==> src/rtl/reg_write_arbiter_pkg.sv <==
// Shared constants and FSM encoding for the round-robin register write arbiter.
package reg_write_arbiter_pkg;

  localparam int unsigned DEF_WIDTH = 4;
  localparam int unsigned DEF_NREG  = 4;
  localparam int unsigned DEF_NREQ  = 4;

  typedef enum logic {
    IDLE  = 1'b0,
    WRITE = 1'b1
  } state_t;

  // Index width for n entries, never narrower than one bit.
  function automatic int unsigned addr_width(input int unsigned n);
    return (n > 1) ? $clog2(n) : 1;
  endfunction

  localparam int unsigned DEF_AW = addr_width(DEF_NREG);

endpackage

==> src/rtl/reg_write_arbiter_bank.sv <==
// Bank of NREG enable-gated registers with async active-low clear and flat read bus.
module reg_bank
  import reg_write_arbiter_pkg::*;
#(
  parameter int unsigned WIDTH = DEF_WIDTH,
  parameter int unsigned NREG  = DEF_NREG
) (
  input  logic                  CLK,
  input  logic                  RST,
  input  logic [NREG-1:0]       en,
  input  logic [WIDTH-1:0]      d,
  output logic [NREG*WIDTH-1:0] regs_q
);

  logic [WIDTH-1:0] q [NREG];

  for (genvar j = 0; j < NREG; j++) begin : g_reg
    always_ff @(posedge CLK or negedge RST) begin
      if (!RST) begin
        q[j] <= '0;
      end else if (en[j]) begin
        q[j] <= d;
      end
    end

    assign regs_q[j*WIDTH +: WIDTH] = q[j];
  end

endmodule

==> src/rtl/reg_write_arbiter.sv <==
// Round-robin write arbiter: one grant per IDLE edge, one-cycle Moore WRITE
// that drives the bank enable and acknowledges the captured requester.
module reg_write_arbiter
  import reg_write_arbiter_pkg::*;
#(
  parameter int unsigned WIDTH = DEF_WIDTH,
  parameter int unsigned NREG  = DEF_NREG,
  parameter int unsigned NREQ  = DEF_NREQ,
  localparam int unsigned AW   = addr_width(NREG),
  localparam int unsigned IDW  = addr_width(NREQ)
) (
  input  logic                  CLK,
  input  logic                  RST,
  input  logic [NREQ-1:0]       req,
  input  logic [NREQ*AW-1:0]    addr,
  input  logic [NREQ*WIDTH-1:0] wdata,
  output logic [NREQ-1:0]       ack,
  output logic                  busy,
  output logic [NREG*WIDTH-1:0] regs_q
);

  state_t           state, state_nxt;
  logic [IDW-1:0]   ptr, ptr_nxt;
  logic [IDW-1:0]   hold_id, hold_id_nxt;
  logic [AW-1:0]    hold_addr, hold_addr_nxt;
  logic [WIDTH-1:0] hold_data, hold_data_nxt;

  logic             win_vld;
  logic [IDW-1:0]   win_id;
  logic [AW-1:0]    win_addr;
  logic [WIDTH-1:0] win_data;
  logic [NREG-1:0]  bank_en;

  function automatic logic [IDW-1:0] wrap_idx(input int unsigned v);
    return IDW'(v % NREQ);
  endfunction

  // First set request scanning upward from ptr, wrapping modulo NREQ.
  always_comb begin
    win_vld = 1'b0;
    win_id  = '0;
    for (int unsigned k = 0; k < NREQ; k++) begin
      if (!win_vld && req[wrap_idx(int'(ptr) + k)]) begin
        win_vld = 1'b1;
        win_id  = wrap_idx(int'(ptr) + k);
      end
    end
  end

  always_comb begin
    win_addr = '0;
    win_data = '0;
    for (int unsigned i = 0; i < NREQ; i++) begin
      if (win_id == IDW'(i)) begin
        win_addr = addr[i*AW +: AW];
        win_data = wdata[i*WIDTH +: WIDTH];
      end
    end
  end

  always_ff @(posedge CLK or negedge RST) begin
    if (!RST) begin
      state     <= IDLE;
      ptr       <= '0;
      hold_id   <= '0;
      hold_addr <= '0;
      hold_data <= '0;
    end else begin
      state     <= state_nxt;
      ptr       <= ptr_nxt;
      hold_id   <= hold_id_nxt;
      hold_addr <= hold_addr_nxt;
      hold_data <= hold_data_nxt;
    end
  end

  always_comb begin
    state_nxt     = state;
    ptr_nxt       = ptr;
    hold_id_nxt   = hold_id;
    hold_addr_nxt = hold_addr;
    hold_data_nxt = hold_data;
    unique case (state)
      IDLE: begin
        if (win_vld) begin
          hold_id_nxt   = win_id;
          hold_addr_nxt = win_addr;
          hold_data_nxt = win_data;
          ptr_nxt       = (win_id == IDW'(NREQ - 1)) ? '0 : win_id + IDW'(1);
          state_nxt     = WRITE;
        end
      end
      WRITE: state_nxt = IDLE;
      default: state_nxt = IDLE;
    endcase
  end

  // Outputs decode registered state only; an out-of-range address enables nothing.
  always_comb begin
    busy    = (state == WRITE);
    ack     = '0;
    bank_en = '0;
    for (int unsigned i = 0; i < NREQ; i++) begin
      ack[i] = busy && (hold_id == IDW'(i));
    end
    for (int unsigned j = 0; j < NREG; j++) begin
      bank_en[j] = busy && (hold_addr == AW'(j));
    end
  end

  reg_bank #(
    .WIDTH (WIDTH),
    .NREG  (NREG)
  ) u_bank (
    .CLK    (CLK),
    .RST    (RST),
    .en     (bank_en),
    .d      (hold_data),
    .regs_q (regs_q)
  );

endmodule

==> config.mk <==
export PLATFORM = asap7
export DESIGN_NAME = reg_write_arbiter
export DESIGN_NICKNAME = d
export VERILOG_FILES = /design/src/rtl/reg_write_arbiter_pkg.sv /design/src/rtl/reg_write_arbiter_bank.sv /design/src/rtl/reg_write_arbiter.sv
export SDC_FILE = /design/constraint.sdc
export NUM_CORES = 1
export LEC_CHECK = 0
export ABC_CLOCK_PERIOD_IN_PS = 250
export BUFFER_PORTS_ARGS = -buffer_cell BUFx2_ASAP7_75t_R
export CAP_MARGIN = 20
export CORE_ASPECT_RATIO = 0.8
export CORE_MARGIN = 0.5
export CORE_UTILIZATION = 35
export CORNER = TC
export CTS_BUF_LIST = BUFx16f_ASAP7_75t_R
export CTS_CLUSTER_DIAMETER = 15
export DETAILED_ROUTE_END_ITERATION = 16
export GPL_TIMING_DRIVEN = 0
export HOLD_SLACK_MARGIN = 8.0
export SLEW_MARGIN = 20
export SYNTH_ARGS = -nofsm -noshare
export SYNTH_HDL_FRONTEND = slang
export SYNTH_HIERARCHICAL = 1
export SYNTH_MINIMUM_KEEP_SIZE = 0
export SYNTH_SLANG_ARGS = --single-unit
export TNS_END_PERCENT = 1
==> constraint.sdc <==
# times in ps, capacitances in fF
create_clock -name CLK -period 250 [get_ports CLK]
set_clock_uncertainty 5 [all_clocks]
set_input_delay 50 -clock CLK [delete_from_list [all_inputs] [get_ports CLK]]
set_output_delay 50 -clock CLK [all_outputs]
set_load 1 [all_outputs]
* Word-level counts from Yosys, hierarchy flattened
Index checks and enable logic that the tools add are counted.
** Storage, ports and cells
- Output and inout bits :: 21
- Word-level logic and storage cells :: 72
- Bits in registers :: 27
- Input port bits :: 30
** Cells by class
- Bitwise operators :: 1
- Muxes and demuxes :: 27
- Reduce and logical (&&, ||, !) cells :: 18
- $lt $le $gt $ge :: 4
- Eq/ne operators :: 9
- Add/sub/neg operators :: 4
** Operators by type and width (number)
- two-way mux 2 bit :: 9
- two-way mux 4 bit :: 4
- == test 2 bit, second input constant :: 6
- less-than comparator 2 x 3 -> 1 bit, second input constant :: 4
- logical AND 1 bit :: 11
- two-way mux 1 bit :: 9
- binary-select mux 1 bit (select 2 bit) :: 4
- == test 2 x 1 -> 1 bit, second input constant :: 3
- logical NOT 2 bit :: 3
- adder 2 x 1 -> 2 bit, second input constant :: 2
- adder 2 bit, second input constant :: 2
- logical NOT 1 bit :: 3
- one-hot mux 1 bit (2 select lines) :: 1
- AND reduction 2 bit :: 1
- NOT 1 bit :: 1

* Longest topological paths before layout
Gate-level depths: netlist (run 1).
- Word-level depth :: 17
- Gate-level depth with buffers :: 6
- Gate-level depth less buffers :: 6

* Cells and area by module
The synthesis (run 1) kept the hierarchy.
** By module, submodules not included
- reg_write_arbiter :: area an instance 13.020 um^2, seq. area each 4.170 um^2, cells an instance 99, instances 1
- reg_bank :: area an instance 10.425 um^2, seq. area each 6.065 um^2, cells an instance 69, instances 1

* Worst setup path after synthesis (run 1)
Ideal clock, no wire load.
- Path type :: register to register
- From :: register ptr[1]
- To :: register ptr[1]
- Slack :: -6.0 ps
- Setup time :: 18.8 ps
- Period minus slack after synthesis :: 256.0 ps
- Path buffers :: 0
- Required time :: 226.2 ps
- Arrival time :: 232.2 ps
- Stages on the path, launching flop included :: 6
- Path through :: DFFASRHQNx1 > INVx1 > AOI221x1 > OA21x2 > XNOR2x2 > OA21x2
** On the way
- Word-level cells in the longest chain between the ends :: 14
- Elaborated cells on any way between the ends :: 29
- Those cells by class :: add/sub (4); eq/ne (1); mux (17); reduce/logical (7)
** Ends and longest elaborated chain
- start: declaration :: line reg_write_arbiter.sv:23 : logic [IDW-1:0] ptr, ptr_nxt;
- start signal: assignment :: line reg_write_arbiter.sv:70 : ptr <= ptr_nxt;
- parallel branches: the longest is 14 deep, another holds adder 2 x 1 -> 2 bit
Parallel ways; which one is timed is not known. The select of a mux whose other input is x is not followed.
A chain may end at the register's enable or synchronous reset.

* Worst setup path in the final report (run 1)
- From :: register ptr[0]
- To :: register hold_data[2]
** On the way
- Word-level cells in the longest chain between the ends :: 17
- Elaborated cells on any way between the ends :: 34
- Those cells by class :: add/sub (3); eq/ne (3); mux (20); reduce/logical (8)
** Ends and longest elaborated chain
- parallel branches: the longest is 17 deep, another holds adder 2 x 1 -> 2 bit
- end signal: assignment :: line reg_write_arbiter.sv:73 : hold_data <= hold_data_nxt;
- end: declaration :: line reg_write_arbiter.sv:26 : logic [WIDTH-1:0] hold_data, hold_data_nxt;
Parallel ways; which one is timed is not known. The select of a mux whose other input is x is not followed.

==> metrics.yaml, run 1 <==
drt_iter0_drcs: 39
synth_area_um2: 23.4
postRouteAntennaNets: 0
ir_drop_mv: 5.01
syn-instance-count: 168
synth_ff_type: "DFFASRHQNx1"
synth.yosys.seq_area_share_pct: 43.7
clk_transition_reported_paths_ps: 13
cts_buffer_depth: 2
chain_of_cells_forming_the_critical_path: "BUFx4f, AO22x1, BUFx2, OA211x2, OA211x2, AO221x1"
critPathSlowestCell: "DFFASRHQNx1"
share_of_post_route_cells_with_drive_strength_above_1_pct: 46.4
r2r_slack_ps: -10
crit_path_max_incr_delay_ps: 58
setup_viol_count_final: 9
worst-path-max-fanout: 10
pin_count_of_the_biggest_net_entering_global_routing: 28
cts_sinks: 27
worst_setup_path_start_kind: "register"
floorplan.die_area_um2: 84.4
required_worst_endpoint_ps: 277
antennaDiodeCount: 0
yosys_register_bits: 27
cap_viol_max_count: 0
tightest_slew_ps: 115
worstPathArrival_ps: 286
tritoncts: "done"
number_of_warnings_issued_by_yosys: 33
drt-vias-per-instance: 6.01
vias: 1815
grt_use_total_pct: 6.67
core.rowCount: 26
power.leakage_nw: 22.0
violations: "negative setup slack"
grt_first_pass_wirelength_um: 719
cp_common_cell: "OA211x2"
final_core_density_pct: 48.9
design.final.nets: 281
fin_tns_setup_ps: -45.4
postSynth.asyncResetShare_pct: 100
synthDistinctLibCells: 25
grt_overflow_total: 0
detail_route.first_pass.iterations: 2
htree_levels: 1
insertion_delay_ps: 37
setup.worst_path.class: "reg2reg"
core_area_um2: 63.7
finalCriticalPeriod_ps: 260
drc: 0
clock-root-buffer: "BUFx16f"
synthToLayoutAreaGrowth_pct: 32.7
finalWeightedCongestion: 0.534
syn-mean-instance-area_um2: 0.140
boundary_pins: 51
achievable-frequency_ghz: 3.85
layout_worst_path_cycle_share_pct: 104
die_x_um: 10.2
rsz_0062_raised_after_global_routing: "true"
route.detailed.wl_per_inst_um: 1.45
tritoncts.num_buffers: 3
dpl.hpwl_um: 338
run_status: "complete, but fails checks"
worst_slew_margin_rel_pct: 64.0
via_count_of_the_first_global_routing_pass: 1602
final_hold_fails: 0
place.port_buffers: 50
power_per_cell_area_mw_per_mm2: 24100
finalMaxSlewViolations: 0
drt_total_wl_um: 439
setup_ws_ps: -9.60
die-height_um: 8.32
cp-end-kind: "register"
start_util_pct: 36.8
hp-class: "in2async"
[sequential cells by signal, summed over array words and instances, names as in the netlist]
name	cells
hold_id	2
busy	1
hold_data	4
hold_addr	2
u_bank/regs_q	16
ptr	2
[layout make-up]
cell class              count  area (um^2)
well taps                  52         1.52
plain buffers               9         1.06
clock buffers               3        0.962
repair buffers             53         3.98
tie cells                  27         1.18
multi-input cells          98         10.6
clock inverters             1       0.0875
inverters                  32         1.47
flip-flops and latches     27         10.2
fillers                   354         32.6
[through the flow]
stage	cell area (um^2)	total power (W)	instances	hold slack (ps)	setup WS, ps
2_1_floorplan	24.6	0.000525	193	23.8	-2.48
3_3_place_gp	29.7	0.000605	295	67.8	-14.1
3_5_place_dp	29.7	0.000606	295	68.0	-13.9
4_1_cts	30.9	0.000744	300	26.7	-9.56
5_1_grt	31.1	0.000777	302	29.8	-18.6
6_report	31.1	0.000750	302	26.2	-9.60
[cells in the mapped netlist (2+ instances only)]
master,number,area (um^2)
INVx1,31,1.36
DFFASRHQNx1,27,10.2
OA211x2,25,2.92
NOR2x1,17,1.49
AO21x2,16,1.63
AO21x1,10,0.875
AO221x1,7,1.02
AND3x1,6,0.525
BUFx6f,5,0.729
BUFx2,3,0.219
OR3x1,3,0.262
AOI21x1,2,0.233
AOI221x1,2,0.408
OA21x2,2,0.204
TIEHIx1,2,0.0875
[per-layer routing]
layer | GRT usage (%) | vias to the layer above | wire length, um
M1 | - | 718 | -
M2 | 16.8 | 965 | 191
M3 | 11.4 | 111 | 190
M4 | 2.27 | 21 | 40
M5 | 2.44 | 0 | 16
M6 | 0 | 0 | 0
M7 | 0 | - | 0
[layout by cell type, fill, tap and decap left out]
cell,n
BUFx6f,6
INVx1,29
OR3x1,3
OAI22x1,1
AO22x1,1
XNOR2x2,1
NAND2x2,1
OR2x6,1
BUFx2,52
AO21x1,10
BUFx16f,3
AND3x1,6
INVx4,2
AOI221x1,2
NAND2x1,1
NOR2x1,17
AO21x2,16
BUFx3,3
AO221x1,7
OA211x2,25
AOI21x1,2
INVx2,2
DFFASRHQNx1,27
AND2x2,1
BUFx4f,1
OA21x2,2
TIEHIx1,27
OAI21x1,1
[worst max-delay path, delay by kind of cell, from the launching register on]
family / cells / cell delay, ps
flip-flops: 1 / 58
AO/OA/AOI/OAI: 4 / 130
buffers and inverters: 2 / 59
[power by group]
group / internal (W) / switching [W] / leakage (nW) / total (W)
logic: 0.000207 / 0.000170 / 15.9 / 0.000376
registers: 0.000200 / 0.0000408 / 4.52 / 0.000241
clock network: 0.0000853 / 0.0000476 / 1.64 / 0.000133
total: 0.000492 / 0.000258 / 22.0 / 0.000750
[path summary, 6_finish.rpt]
kind                          from                to  depth (start not counted)
min reg2reg                 ptr[0]            ptr[0]                          2
min                            RST  u_bank/regs_q[5]                          1
min in group CLK           addr[6]      hold_addr[0]                          3
max                         ptr[0]      hold_data[2]                          6
max reg2reg                 ptr[0]      hold_data[2]                          6
max in group asynchronous      RST            ptr[0]                          1
[logic make-up after synthesis]
kind of cell / share of synthesized area (%)
compound gates: 32.8
buf+inv: 10.7
simple gates: 11.8
flops: 43.7
other cells: 0.373
xor+xnor: 0.684
[what timing repair did]
item / in CTS / in global routing
setup buffers: 1 / 2
hold endpoints to repair: 0 / 0
endpoints found under the setup margin: 12 / 13
cloned: 0 / 0
hold buffers: 0 / 0
pin swaps: 4 / 2
resized for setup: 2 / 0
No activity file was read; power rests on OpenSTA's default activity.
==> run 2: changes to the inputs <==
- CORE_ASPECT_RATIO: 0.8 -> 2
==> run 2 against run 1 <==
- register-to-register slack lost 12 ps
- clock-buffer cell count unchanged
- clock power decreased by 5%
- global-route usage up 0.21 points
- largest power group unchanged
- core utilization rose by 0.29 points
- wire length rose by 0.23%
- non-clock buffer count down 1
- maximum frequency is 4.4% lower
- the flow still finishes with violations (negative setup slack)
- via count is 5.2% lower
==> metrics.yaml, run 2 (synthesized netlist as in run 1, its figures left out) <==
cts_buffer_depth: 2  # unchanged
design.final.nets: 280  # -0.36%
final.hold.worst_slack_ps: 22.7  # -3.46 ps
run_status: "complete, but fails checks"
insertion_delay_ps: 38  # about the same
required_worst_endpoint_ps: 276  # about the same
route.detailed.wl_per_inst_um: 1.32  # -9.1%
layout.cells.most_common_list: "BUFx2, INVx1, DFFASRHQNx1, TIEHIx1, OA211x2"
violations: "negative setup slack"
drt-vias-per-instance: 5.17  # -14%
worst_slew_margin_rel_pct: 63.0  # -1.0 points
crit_path_max_incr_delay_ps: 74  # +16 ps
cells_after_dpl: 327  # +11%
pin_count_of_the_biggest_net_entering_global_routing: 28  # unchanged
grt_overflow_total: 0  # unchanged
dpl.hpwl_um: 363  # +7.4%
post_layout_nonfiller_instances: 333  # +10%
tightest_slew_ps: 118  # +3.25 ps
tritoncts.num_buffers: 3  # unchanged
max_ffs_per_register: 16  # unchanged
synthToLayoutAreaGrowth_pct: 36.1
setup.worst_path.class: "reg2reg"
die_x_um: 6.79  # -33%
chain_of_cells_forming_the_critical_path: "OAI21x1, AO221x1, BUFx6f, OA211x2, OA211x2, AO221x1"
place.port_buffers: 50  # unchanged
power_per_cell_area_mw_per_mm2: 23100  # -4.1%
clock-root-buffer: "BUFx16f"
start_util_pct: 36.1  # -0.69 points
drt_total_wl_um: 440  # +0.23%
die-height_um: 12.6  # +51%
finalWeightedCongestion: 0.498  # -6.7%
most_common_cell_after_layout_fill_and_taps_aside: "BUFx2"
postRouteAntennaNets: 0  # unchanged
grt_first_pass_wirelength_um: 734  # +2.1%
worstReg2RegStart: "ptr[1]"
vias: 1720  # -5.2%
floorplan.die_area_um2: 85.3  # +1.1%
drc: 0  # unchanged
timing.critical_path.from: "ptr[1]"
core_area_um2: 64.9  # +1.9%
boundary_pins: 51  # unchanged
setup_viol_count_final: 12  # +3
critPathSlowestCell: "DFFASRHQNx1"
layout.filler_cells: 381  # +7.6%
htree_levels: 1  # unchanged
share_of_post_route_cells_with_drive_strength_above_1_pct: 45.8  # -0.62 points
final_hold_fails: 0  # unchanged
finalMaxSlewViolations: 0  # unchanged
worstPathArrival_ps: 297  # +11 ps
ir_drop_mv: 13.6  # +170%
via_count_of_the_first_global_routing_pass: 1736  # +8.4%
finalCriticalPeriod_ps: 272  # +12.0 ps
rsz_0062_raised_after_global_routing: "true"
cap_viol_max_count: 0  # unchanged
tritoncts: "done"
detail_route.first_pass.iterations: 3  # +1
antennaDiodeCount: 0  # unchanged
drt_iter0_drcs: 47  # +21%
total_power_w: 0.000737  # -1.7%
worst-path-max-fanout: 5  # -5
cts_hold_buffers_added: 0  # unchanged
power.leakage_nw: 21.8  # -0.92%
clk_transition_reported_paths_ps: 12  # about the same
layout_worst_path_cycle_share_pct: 109  # +4.8 points
worst_setup_path_start_kind: "register"
dp_worst_setup_slack_ps: -21.3  # -7.34 ps
core.rowCount: 42  # +62%
cts_sinks: 27  # unchanged
grt_use_total_pct: 6.88  # +0.21 points
setup_ws_ps: -21.6  # -12.0 ps
achievable-frequency_ghz: 3.68  # -4.4%
hp-class: "in2async"
cp-end-kind: "register"
-- run 2: cell count changes in the layout (fill, tap and decap cells not counted) --
cell | previous run | this run
AND2x2 | 1 | 0
BUFx3 | 3 | 2
INVx1 | 29 | 30
BUFx6f | 6 | 5
AND2x4 | 0 | 1
INVx4 | 2 | 1
BUFx2 | 52 | 53
-- run 2: cell type report --
| class | instances | area, um^2 | area share [%] |
|---|---|---|---|
| sequential | 27 | 10.2 | 32.1 |
| tap | 84 | 2.45 | 7.68 |
| buffer | 9 | 1.06 | 3.34 |
| inverter | 32 | 1.47 | 4.62 |
| clock buffer | 3 | 0.962 | 3.02 |
| tie | 27 | 1.18 | 3.70 |
| clock inverter | 1 | 0.0437 | 0.137 |
| timing repair buffer | 52 | 3.82 | 12.0 |
| multi-input combinational | 98 | 10.7 | 33.5 |
-- run 2: through the flow --
stage               utilization (%)  setup TNS [ps]  instance area, um^2
CTS                            49.1            -137                 31.9
finish                         49.1            -150                 31.9
global route                   49.1            -216                 31.9
floorplan                         -           -9.90                 24.6
detailed placement             47.2            -138                 30.6
global placement               47.2            -137                 30.6
-- run 2: metal layers --
layer / up-vias / wire length [um] / global-route usage [%]
M7: - / 0 / 0
M6: 0 / 0 / 0
M5: 0 / 20 / 3.33
M4: 25 / 22 / 1.24
M3: 73 / 264 / 16.8
M2: 906 / 132 / 11.1
M1: 716 / - / -
-- run 2: critical path: cells and delay by family, from the launching register on --
| kind | cells | cell delay (ps) |
|---|---|---|
| buffers and inverters | 1 | 25 |
| AOI/OAI and AO/OA | 5 | 158 |
| DFF | 1 | 74 |
-- run 2: final timing paths --
check / end / slack [ps] / cells past startpoint
max: hold_data[2] / -22 / 6
min: u_bank/regs_q[6] / 23 / 1
max reg2reg: hold_data[2] / -22 / 6
min reg2reg: ptr[0] / 70 / 2
max in group asynchronous: u_bank/regs_q[13] / 188 / 1
min in group CLK: hold_addr[0] / 51 / 3
-- run 2: what timing repair did --
| item | in CTS | in global routing |
|---|---|---|
| setup buffers | 1 | 0 |
| resized for setup | 3 | 0 |
| pin swaps | 5 | 2 |
| gates cloned | 1 | 0 |
| setup endpoints to repair | 12 | 12 |
-- run 2: power by group --
part,switching [W],internal (W)
combinational,0.000166,0.000202
clock,0.0000433,0.0000840
sequential,0.0000416,0.000200
==> run 3: changes to the inputs <==
- SYNTH_HIERARCHICAL: 1 -> not set
- SYNTH_MINIMUM_KEEP_SIZE: 0 -> not set
==> run 3 against run 2 <==
- via count decreased by 1.5%
- the run still ends with negative setup slack unresolved
- synthesized area fell by 3.4%
- maximum frequency decreased by 1.4%
- hold slack worse by 0.76 ps
- combinational power decreased by 3%
- worst setup slack lost 3.8 ps
- wire length unchanged
- critical endpoint unchanged
- critical path depth rose by 1
- synthesized cell count decreased by 1.2%
==> metrics.yaml, run 3 <==
run_status: "complete, but fails checks"
violations: "negative setup slack"
vias: 1695  # -1.5%
synth_ff_type: "DFFASRHQNx1"
route.detailed.wl_per_inst_um: 1.33  # +0.30%
htree_levels: 1  # unchanged
yosys.cell_count.top_type: "INVx1"
clock-root-buffer: "BUFx16f"
die_x_um: 6.69  # -1.5%
synth_area_um2: 22.6  # -3.4%
floorplan.die_area_um2: 82.7  # -3.0%
antennaDiodeCount: 0  # unchanged
design.final.nets: 281  # +0.36%
cts_sinks: 27  # unchanged
dpl.hpwl_um: 364  # +0.41%
fin_tns_setup_ps: -173  # -23.3 ps
worst-path-max-fanout: 7  # +2
cts_buffer_depth: 2  # unchanged
layout.cells.most_common_list: "BUFx2, INVx1, DFFASRHQNx1, TIEHIx1, OA21x2"
chain_of_cells_forming_the_critical_path: "BUFx6f, AND2x4, AO21x1, AO221x2, BUFx6f, AO221x1, OA211x2"
grt_overflow_total: 0  # unchanged
synth_top_cell_by_area: "DFFASRHQNx1"
syn-instance-count: 166  # -1.2%
tightest_slew_ps: 123  # +4.60 ps
cp_common_cell: "BUFx6f"
cells_after_dpl: 324  # -0.92%
synth.cells.most_frequent: "INVx1, DFFASRHQNx1, OA21x2, NAND2x1, AND2x2"
total_power_w: 0.000758  # +2.8%
core.rowCount: 41  # -2.4%
pin_count_of_the_biggest_net_entering_global_routing: 28  # unchanged
cts_hold_buffers_added: 0  # unchanged
critPathSlowestCell: "DFFASRHQNx1"
path_buf_inv: 2  # +1
dp_worst_setup_slack_ps: -32.7  # -11.4 ps
final_hold_fails: 0  # unchanged
layout_worst_path_cycle_share_pct: 110  # +1.5 points
number_of_warnings_issued_by_yosys: 1  # -97%
post_layout_nonfiller_instances: 332  # -0.30%
worst_setup_path_start_kind: "register"
seq_area_um2: 10.2  # unchanged
drc: 0  # unchanged
drt_iter0_drcs: 36  # -23%
finalWeightedCongestion: 0.506  # +1.6%
tritoncts: "done"
rsz_0062_raised_after_global_routing: "true"
synth_top_cell_area_share_pct: 45.2  # +1.5 points
postSynth.asyncResetShare_pct: 100  # unchanged
power_per_cell_area_mw_per_mm2: 24100  # +4.2%
worstPathArrival_ps: 301  # +4 ps
crit_path_max_incr_delay_ps: 59  # -16 ps
cap_viol_max_count: 0  # unchanged
via_count_of_the_first_global_routing_pass: 1692  # -2.5%
setup_ws_ps: -25.3  # -3.79 ps
drt-vias-per-instance: 5.11  # -1.2%
worst_slew_margin_rel_pct: 61.5  # -1.4 points
synth.yosys.seq_area_share_pct: 45.2  # +1.5 points
start_util_pct: 36.4  # +0.30 points
postRouteAntennaNets: 0  # unchanged
setup.worst_path.class: "reg2reg"
ir_drop_mv: 14.6  # +7.9%
place.port_buffers: 50  # unchanged
synthDistinctLibCells: 23  # -8.0%
cp-end-kind: "register"
most_common_cell_after_layout_fill_and_taps_aside: "BUFx2"
syn-mean-instance-area_um2: 0.136  # -2.3%
grt_first_pass_wirelength_um: 732  # -0.27%
share_of_post_route_cells_with_drive_strength_above_1_pct: 44.0  # -1.8 points
yosys_register_bits: 27  # unchanged
hp-class: "in2async"
drt_total_wl_um: 440  # unchanged
core_area_um2: 62.2  # -4.2%
clk_transition_reported_paths_ps: 12  # about the same
finalCriticalPeriod_ps: 275  # +3.79 ps
detail_route.first_pass.iterations: 4  # +1
max_ffs_per_register: 16  # unchanged
boundary_pins: 51  # unchanged
finalMaxSlewViolations: 0  # unchanged
synthToLayoutAreaGrowth_pct: 39.0
final.hold.worst_slack_ps: 22.0  # -0.763 ps
achievable-frequency_ghz: 3.63  # -1.4%
synth_top_cells_by_area: "DFFASRHQNx1, OA21x2, AO221x1"
die-height_um: 12.4  # -1.6%
layout.filler_cells: 346  # -9.2%
power.leakage_nw: 21.2  # -2.8%
tritoncts.num_buffers: 3  # unchanged
insertion_delay_ps: 37  # about the same
required_worst_endpoint_ps: 276  # about the same
grt_use_total_pct: 6.91  # +0.033 points
timing.critical_path.max_delay_family: "compound AO/OA/AOI/OAI gates"
multi_input_comb_area_um2: 10.3  # -3.6%
setup_viol_count_final: 8  # -4
-- run 3: changes by cell type after synthesis, sizes merged, moves of 5 or more --
cell / before / now
NOR2: 17 / 2
OA211: 25 / 6
AO21: 26 / 4
AND2: 1 / 14
AND3: 6 / 11
NAND2: 2 / 17
AO221: 7 / 13
OA21: 2 / 18
-- run 3: final cells by class --
cell class	instances	area share, %
Tap cell	82	7.60
Sequential cell	27	32.5
Clock buffer	3	3.06
Inverter	32	4.54
Clock inverter	1	0.278
Tie cell	27	3.75
Timing Repair Buffer	54	13.2
Buffer	8	2.32
Multi-Input combinational cell	98	32.7
-- run 3: worst register-to-register path, stage by stage (launching register included) --
cell	delay, ps
DFFASRHQNx1	59
BUFx6f	25
AND2x4	21
AO21x1	26
AO221x2	45
BUFx6f	23
AO221x1	30
OA211x2	37
-- run 3: layer usage --
| metal | up-vias | part of all wire, % | global-route usage (%) | wire length [um] |
|---|---|---|---|---|
| M5 | 0 | 5.0 | 2.80 | 22 |
| M1 | 699 | - | - | - |
| M7 | - | 0 | 0 | 0 |
| M6 | 0 | 0 | 0 | 0 |
| M3 | 67 | 59 | 16.5 | 258 |
| M4 | 24 | 4.1 | 0.997 | 18 |
| M2 | 905 | 32 | 12.7 | 139 |
-- run 3: logic make-up after synthesis --
kind of cell	after synthesis	share of synthesized area, %
other	1	0.193
flip-flops	27	45.2
AO/OA/AOI/OAI	44	23.4
buffers and inverters	40	9.40
AND/OR/NAND/NOR	53	21.1
XOR/XNOR	1	0.708
-- run 3: timing repair --
action / 4_1_cts / 5_1_grt
gates resized for setup: 1 / 5
pin swaps: 4 / 5
setup buffers: 2 / 1
cloned: 0 / 1
setup endpoints to repair: 12 / 9
-- run 3: per-stage QoR --
step | utilization [%] | instance area, um^2
floorplan | - | 23.8
global placement | 48.0 | 29.8
detailed placement | 48.0 | 29.8
CTS | 50.0 | 31.1
global route | 50.6 | 31.5
finish | 50.6 | 31.5
-- run 3: report_power, final --
group	switching [W]	internal (W)	leakage [nW]
combinational	0.000160	0.000197	14.5
clock	0.0000459	0.0000853	1.64
sequential	0.0000439	0.000225	5.07
total	0.000250	0.000508	21.2
-- run 3: path summary, 6_finish.rpt --
path	from	end	slack [ps]	cells past startpoint
min	RST	hold_id[1]	22	1
max reg2reg	ptr[1]	hold_data[2]	-25	7
max in group asynchronous	RST	u_bank.regs_q[2]	186	1
min reg2reg	u_bank.regs_q[0]	u_bank.regs_q[0]	67	2
max	ptr[1]	hold_data[2]	-25	7
min in group CLK	addr[1]	hold_addr[1]	66	3
